## src/rtl/core_mem_arbiter.sv

```systemverilog
// core_mem_arbiter: round-robin arbiter that serialises per-core data
// memory accesses into one shared memory port, one access per 3 cycles.
// Ports: clk, rst_n, num_cores (enable count), req/wr/addr/wdata (per
// core, flattened), ack/rdata/grant_id/busy (to cores),
// mem_addr/mem_wdata/mem_rd/mem_wr/mem_rdata (to/from data memory).
`timescale 1ns/1ps
module core_mem_arbiter #(
    parameter int NUM_CORES = 16,
    parameter int ADDR_W    = 16,
    parameter int DATA_W    = 16,
    parameter int CW        = 6
) (
    input  logic                        clk,
    input  logic                        rst_n,
    input  logic [CW-1:0]               num_cores,
    input  logic [NUM_CORES-1:0]        req,
    input  logic [NUM_CORES-1:0]        wr,
    input  logic [NUM_CORES*ADDR_W-1:0] addr,
    input  logic [NUM_CORES*DATA_W-1:0] wdata,
    output logic [NUM_CORES-1:0]        ack,
    output logic [DATA_W-1:0]           rdata,
    output logic [4:0]                  grant_id,
    output logic                        busy,
    output logic [ADDR_W-1:0]           mem_addr,
    output logic [DATA_W-1:0]           mem_wdata,
    output logic                        mem_rd,
    output logic                        mem_wr,
    input  logic [DATA_W-1:0]           mem_rdata
);

    localparam int IW = (NUM_CORES > 1) ? $clog2(NUM_CORES) : 1;

    typedef enum logic [1:0] {
        IDLE,
        ACCESS,
        RESP
    } state_t;

    state_t               state;
    logic [IW-1:0]        last;
    logic [IW-1:0]        sel;
    logic [IW-1:0]        win;
    logic [IW:0]          sum;
    logic                 found;
    logic                 wr_l;
    logic [NUM_CORES-1:0] en;
    logic [NUM_CORES-1:0] ereq;
    logic [DATA_W-1:0]    rdata_q;

    logic [ADDR_W-1:0] a_arr [NUM_CORES];
    logic [DATA_W-1:0] d_arr [NUM_CORES];

    for (genvar g = 0; g < NUM_CORES; g++) begin : g_unpack
        assign a_arr[g] = addr[g*ADDR_W +: ADDR_W];
        assign d_arr[g] = wdata[g*DATA_W +: DATA_W];
    end

    // num_cores at or above NUM_CORES enables every port
    always_comb begin
        en = '0;
        for (int i = 0; i < NUM_CORES; i++) begin
            en[i] = (32'(num_cores) > 32'(i));
        end
    end

    assign ereq = req & en;

    // Round-robin: first requester above the previous winner, wrapping
    always_comb begin
        win   = '0;
        found = 1'b0;
        sum   = '0;
        for (int i = 1; i <= NUM_CORES; i++) begin
            sum = {1'b0, last} + (IW+1)'(i);
            if (sum >= (IW+1)'(NUM_CORES)) begin
                sum = sum - (IW+1)'(NUM_CORES);
            end
            if (!found && ereq[sum[IW-1:0]]) begin
                found = 1'b1;
                win   = sum[IW-1:0];
            end
        end
    end

    // Read data comes straight from memory in the ack cycle and is
    // then held in rdata_q until the next read completes.
    assign rdata = (state == RESP && !wr_l) ? mem_rdata : rdata_q;

    always_ff @(posedge clk or negedge rst_n) begin
        if (!rst_n) begin
            state     <= IDLE;
            ack       <= '0;
            mem_rd    <= 1'b0;
            mem_wr    <= 1'b0;
            busy      <= 1'b0;
            grant_id  <= '0;
            mem_addr  <= '0;
            mem_wdata <= '0;
            rdata_q   <= '0;
            wr_l      <= 1'b0;
            sel       <= '0;
            last      <= IW'(NUM_CORES - 1);
        end else begin
            unique case (state)
                IDLE: begin
                    if (found) begin
                        sel       <= win;
                        grant_id  <= 5'(win);
                        mem_addr  <= a_arr[win];
                        mem_wdata <= d_arr[win];
                        wr_l      <= wr[win];
                        mem_wr    <= wr[win];
                        mem_rd    <= !wr[win];
                        busy      <= 1'b1;
                        state     <= ACCESS;
                    end
                end
                ACCESS: begin
                    mem_rd <= 1'b0;
                    mem_wr <= 1'b0;
                    ack    <= NUM_CORES'(1) << sel;
                    state  <= RESP;
                end
                RESP: begin
                    ack  <= '0;
                    busy <= 1'b0;
                    last <= sel;
                    if (!wr_l) begin
                        rdata_q <= mem_rdata;
                    end
                    state <= IDLE;
                end
                default: begin
                    state <= IDLE;
                end
            endcase
        end
    end

endmodule

```

## config.mk

```make
export PLATFORM = asap7
export DESIGN_NAME = core_mem_arbiter
export DESIGN_NICKNAME = d
export VERILOG_FILES = /design/src/rtl/core_mem_arbiter.sv
export SDC_FILE = /design/constraint.sdc
export NUM_CORES = 1
export LEC_CHECK = 0
export ABC_AREA = 1
export BUFFER_PORTS_ARGS = -buffer_cell BUFx2_ASAP7_75t_R
export CORE_MARGIN = 1
export CORE_UTILIZATION = 47
export CORNER = BC
export DETAILED_ROUTE_END_ITERATION = 12
export PLACE_DENSITY = 0.84
export SETUP_SLACK_MARGIN = 10.0
export SLEW_MARGIN = 5
export SYNTH_ARGS = -nofsm -noshare
export SYNTH_HDL_FRONTEND = slang
export SYNTH_SLANG_ARGS = --single-unit
```

## constraint.sdc

```tcl
# times in ps, capacitances in fF
create_clock -name clk -period 552 [get_ports clk]
set_input_delay 110.4 -clock clk [delete_from_list [all_inputs] [get_ports clk]]
set_output_delay 110.4 -clock clk [all_outputs]
set_load 10 [all_outputs]
```

# Yosys cells after proc, flatten, opt, wreduce, memory -nomap -nowiden
# Cells that the tools add are included.
[totals]
regBits = 78
word_cells = 239
output_inout_bits = 72
in_bits = 568
[classes]
eq_ne = 3
n_reduce_logical = 41
n_bitwise = 3
n_addsub = 32
shifts = 1
muxes = 98
n_lt_le_gt_ge = 50
[op_table]
columns = ["operator", "count"]
rows = [
  ["$bmux W16 S4", 2],
  ["$mux W4", 32],
  ["$ge A5 B5 Y1 const B", 17],
  ["$lt A4 B5 Y1 const B", 17],
  ["$mux W16", 5],
  ["$bmux W1 S4", 17],
  ["$sub A4 B1 Y4 const B", 16],
  ["$gt A6 B4 Y1 const B", 8],
  ["$add A4 B4 Y5 const B", 8],
  ["$mux W1", 36],
  ["$pmux W16 S2", 1],
  ["$gt A6 B3 Y1 const B", 4],
  ["$add A4 B3 Y5 const B", 4],
  ["$logic_not A1 Y1", 17],
  ["$and A16 B16 Y16", 1],
  ["$logic_and A1 B1 Y1", 16],
  ["$shl A1 B4 Y16 const A", 1],
  ["$gt A6 B1 Y1 const B", 2],
  ["$gt A6 B2 Y1 const B", 2],
  ["$add A4 B2 Y5 const B", 2],
  ["$reduce_and A2 Y1", 4],
  ["$pmux W1 S2", 3],
  ["$reduce_bool A2 Y1", 3],
  ["$add A4 B1 Y5 const B", 1],
  ["9 further kinds", 9],
]

# Logic depth before layout (Yosys ltp)
[logic_depth]
word_depth = 56
mapped_depth = 32
depth_no_buf = 31

# Worst setup path after synthesis
# No wires, ideal clock.
[synth_path]
kind = "input to register"
from = "in num_cores[5]"
to = "reg mem_addr[0]"
stages = 27
slack_ps = 8.1
n_path_buf = 3
setup_time_ps = 15.2
t_arrival_ps = 528.7
required_ps = 536.8
path_cell_list = "NOR2x2 > NAND2x2 > NOR2x2 > INVx1 > AOI21x1 > OA21x2 > OA21x2 > AO21x1 > NOR2x1 > NOR2x1 > INVx1 > NOR3x1 > NAND3x2 > NOR3x2 > NAND3x1 > NOR2x1 > NAND2x1 > NOR2x1 > INVx1 > AND3x1 > BUFx3 > INVx3 > BUFx6f > BUFx4f > AOI21x1 > AOI21x1 > AOI21x1"
[synth_between]
elab_chain_len = 54
elab_cells_between_ends = 116
classes_between = "order compare: 16; mux: 67; bitwise: 2; reduce/logical: 31"
[synth_lines]
columns = ["item", "line_no", "source"]
rows = [
  ["start: declaration", "15", "input logic [CW-1:0] num_cores,"],
  ["$gt A6 B1 Y1, or another cell as far along", "62", "en[i] = (32'(num_cores) > 32'(i));"],
  ["$and A16 B16 Y16 *", "66", "assign ereq = req & en;"],
  ["$bmux W1 S4", "78", "if (!found && ereq[sum[IW-1:0]]) begin"],
  ["$mux W1 (implied by the code)", "78", ""],
  ["$mux W1", "78", ""],
  ["$logic_not A1 Y1", "78", ""],
  ["$logic_and A1 B1 Y1", "78", ""],
  ["$mux W1", "78", ""],
  ["(+37 left out)", "-", ""],
  ["$logic_and A1 B1 Y1", "78", ""],
  ["$mux W1", "78", ""],
  ["$logic_not A1 Y1", "78", ""],
  ["$logic_and A1 B1 Y1", "78", ""],
  ["$mux W4", "78", ""],
  ["$not A4 Y5 (implied by the code)", "109", "mem_addr <= a_arr[win];"],
  ["$bmux W16 S4", "109", ""],
  ["$mux W16 (implied by the code) (2 in series)", "109", ""],
  ["end signal: assignment", "109", ""],
  ["end: declaration", "24", "output logic [ADDR_W-1:0] mem_addr,"],
]
# Every way passes the cells marked *; elsewhere a longest branch is shown, timed or not. The select of a mux whose other input is x is not followed.
# A chain may end at the register's enable or synchronous reset.

# Final worst setup path
[layout_path]
from = "reg last[0]"
to = "reg mem_wr"
[layout_between]
elab_chain_len = 55
elab_cells_between_ends = 164
classes_between = "add/sub: 32; order compare: 16; eq/ne: 1; mux: 84; reduce/logical: 31"
[layout_lines]
columns = ["item", "line_no", "source"]
rows = [
  ["start: declaration", "40", "logic [IW-1:0] last;"],
  ["start signal: assignment", "102", "last <= IW'(NUM_CORES - 1);"],
  ["start signal: assignment", "127", "last <= sel;"],
  ["$add A4 B1 Y5", "74", "sum = {1'b0, last} + (IW+1)'(i);"],
  ["$sub A4 B1 Y4 or $ge A5 B5 Y1 (tied branches)", "76, 75", ""],
  ["$mux W4", "75", "if (sum >= (IW+1)'(NUM_CORES)) begin"],
  ["$bmux W1 S4", "78", ""],
  ["$mux W1 (implied by the code)", "78", ""],
  ["$mux W1", "78", ""],
  ["$logic_not A1 Y1", "78", ""],
  ["$logic_and A1 B1 Y1", "78", ""],
  ["(+39 left out)", "-", ""],
  ["$mux W1", "78", ""],
  ["$logic_not A1 Y1", "78", ""],
  ["$logic_and A1 B1 Y1", "78", ""],
  ["$mux W4", "78", ""],
  ["$bmux W1 S4", "112", "mem_wr <= wr[win];"],
  ["$mux W1 (implied by the code)", "112", ""],
  ["$mux W1", "106", "if (found) begin"],
  ["$pmux W1 S2", "104", "unique case (state)"],
  ["end signal: assignment", "112", ""],
  ["end: declaration", "27", "output logic mem_wr,"],
]
# Several ways; a longest one is shown, not always the timed one. The select of a mux whose other input is x is not followed.

==> impl_metrics.csv <==
group,metric,value,unit
status,status,"complete, no violations",
clock_network,clock_sinks,78,
hold_path,hp-class,"flip-flop to flip-flop",
final_layout,fillers,2062,
critical_path,crit_type,"flip-flop to flip-flop",
logic_synthesis,synthTopCellsByArea,"NAND2x1 23%, AOI21x1 17%, DFFASRHQNx1 14%",
logic_synthesis,synth_area,213,sq um
route,wl_per_cell,2.82,microns
sta,relSlewSlack,56.3,%
floorplan,rows,78,
placed_design,routabilityCongestion,0.663,
sta,whs,39.2,ps
critical_path,critPathSlowestCell,"DFFASRHQNx1",
route,dr_wl_m3,4.03,mm
global_route,grt_pass1_wl,11.6,mm
critical_path,crit_fanout,30,
route,via_per_inst,7.57,
final_layout,multi_input_area,166,sq um
sta,min_period_over_period,99.3,%
final_layout,fin_nets,3469,
logic_synthesis,syn_inst,1979,
final_layout,ff_latch_area,29.6,sq um
global_route,grt.total_usage,17.3,%
final_layout,fin_util,67.7,%
floorplan,io_pins,640,
logic_synthesis,synth_area_leader_cell,"NAND2x1",
final_layout,syn_to_final_growth,42.1,%
final_layout,num_antenna_cells,0,
sta,rsz0062_at_grt,"true",
flow_run,drv_cap,0,
floorplan,chipWidth,23.3,microns
global_route,grt_max_degree,56,
clock_network,cts_tree,"done",
global_route,globalRouteOverflowTotal,0,
critical_path,endpoint_kind,"flip-flop",
global_route,grt_pass1_vias,20797,
logic_synthesis,synth_cell_types,35,
placed_design,numPortBuffers,638,
clock_network,cts_buffer_depth,2,
clock_network,clkLatencyLatePin,42,ps
logic_synthesis,ys_ff_latch,78,
clock_network,numCtsBuffers,9,
sta,finalSetupViolCount,0,
route,wirelength,8.63,mm
placed_design,dp_hpwl,6.88,mm
logic_synthesis,synth.avg_cell_area,0.108,sq um
final_layout,drive_above_1_share,38.8,%
route,drtIter0Drc,442,
floorplan,die-area,543,sq um
sta,slew_violations,0,
route,ant_nets,0,
floorplan,start_util,47.6,%
critical_path,crit_required,581,ps
route,vias,23194,
logic_synthesis,synth_top_area_share,22.7,%
sta,max_freq,1820,MHz
route,first_pass_iters,4,
logic_synthesis,yosysWarningCount,1,
sta,fin_worst_skew,2.91,ps
critical_path,max_stage_delay,46,ps
route,m4_wirelength,1.64,mm
placed_design,place_ws,-37.3,ps
floorplan,die_h,23.3,microns
route,post-route-drc-count,0,
clock_network,htreeDepth,3,
logic_synthesis,ys_seq_area_share,13.9,%
sta,min_period,548,ps
sta,worst_slack,3.92,ps
route,wl_m2,2.47,mm
floorplan,coreArea,448,sq um
clock_network,root_buffer,"BUFx8",
critical_path,worst_setup_path_start_kind,"flip-flop",
sta,worst_pin_slew,140,ps
critical_path,critical_path_arrival,577,ps
sta,hold_viol_final,0,
critical_path,cpMostUsedCell,"NOR2x1",
clock_network,path_clk_slew,14,ps
[worst max-delay path, delay by kind of cell, from the launching register on]
kind / cells / cell delay [ps]
AOI/OAI and AO/OA: 3 / 44
xor gates and xnor gates: 1 / 38
buffers and inverters: 9 / 147
DFF: 1 / 46
and+or+nand+nor: 19 / 240
[through the flow]
stage	setup TNS (ps)	instances	instance area (sq um)
2_1_floorplan	0	2056	218
3_3_place_gp	-723	2954	283
3_5_place_dp	-1154	2954	283
4_1_cts	0	2970	285
5_1_grt	-113	3062	303
6_report	0	3062	303
[cell usage in the layout (no fill, tap or decap), types with 4 or more instances in the layout]
cell type | synthesis | routed
BUFx6f | 23 | 92
NAND3x2 | 4 | 12
BUFx4f | 19 | 14
OAI21x1 | 179 | 179
NAND2x2 | 5 | 27
NAND2x1 | 553 | 531
NAND3x1 | 60 | 52
NOR2x1 | 138 | 134
AOI21x1 | 302 | 302
XOR2x2 | 7 | 7
TIEHIx1 | 1 | 78
BUFx3 | 32 | 192
AND3x1 | 83 | 81
AO32x1 | 19 | 19
AND2x2 | 6 | 6
DFFASRHQNx1 | 78 | 78
INVx1 | 154 | 137
INVx2 | 8 | 19
OA21x2 | 32 | 32
INVx3 | 1 | 7
BUFx8 | 0 | 13
NOR3x2 | 3 | 6
NOR2x2 | 7 | 11
BUFx4 | 3 | 4
BUFx12f | 0 | 36
NOR3x1 | 13 | 10
AO21x1 | 167 | 167
BUFx2 | 66 | 636
[routing by layer]
metal	vias to the layer above	part of all wire [%]	global-route usage, %
M1	8299	-	-
M6	0	0.046	0
M7	-	0	0
M2	11807	29	37.9
M4	520	19	7.46
M3	2558	47	33.7
M5	10	5.7	5.56
[cells by family (layout without fill, tap and decap cells)]
family                    count (synthesis)  count (layout)  synth area share [%]
AOI/OAI and AO/OA                       703             703                  36.0
and+or+nand+nor                         879             879                  39.6
xor gates and xnor gates                  8               8                 0.601
buffers and inverters                   309            1159                  9.89
DFF                                      78              78                  13.9
other                                     2              79                0.0410
[timing repair]
action                                 CTS  global route
pin swaps                                1            88
cloned                                   0            29
hold buffers                             0             0
setup buffers                            0            63
endpoints found under the hold margin    0             0
resized for setup                        6           168
setup endpoints to repair               18            35
[cell type report]
cell class                      instances  share of cell area (%)
Tie cell                               79                    1.14
Sequential cell                        78                    9.75
Tap cell                              156                    1.50
Timing Repair Buffer                  980                    29.7
Clock buffer                           11                   0.567
Inverter                              163                    2.53
Multi-Input combinational cell       1590                    54.7
Clock inverter                          5                   0.139
[sequential cells by signal, indices dropped and copies added (netlist names)]
name	count
mem_rd	1
state	2
last	4
busy	1
mem_wr	1
mem_wdata	16
ack	16
sel	4
mem_addr	16
wr_l	1
rdata_q	16
[worst paths after layout]
path	from	cells after the start	end	slack, ps
max	last[0]	32	mem_wr	4
max in group asynchronous	rst_n	2	mem_wdata[13]	355
max reg2reg	last[0]	32	mem_wr	4
min in group asynchronous	rst_n	1	mem_wdata[10]	80
min	busy	1	busy	39
min reg2reg	busy	1	busy	39
[cell usage after synthesis, drive strengths merged]
cell type / instances
DFFASRHQN: 78
OR5: 1
XOR2: 7
OR2: 1
AOI221: 1
AOI211: 3
OR4: 2
INV: 163
TIEHI: 1
NAND3: 64
BUF: 146
AND2: 6
AND4: 3
OAI21: 179
AO32: 19
OA21: 32
AOI21: 302
AND3: 83
AO21: 167
NAND2: 558
XNOR2: 1
NOR2: 145
NOR3: 16
TIELO: 1
Power is not shown: default switching activity piles up to over one toggle a cycle in this logic, so the estimate is an artifact.
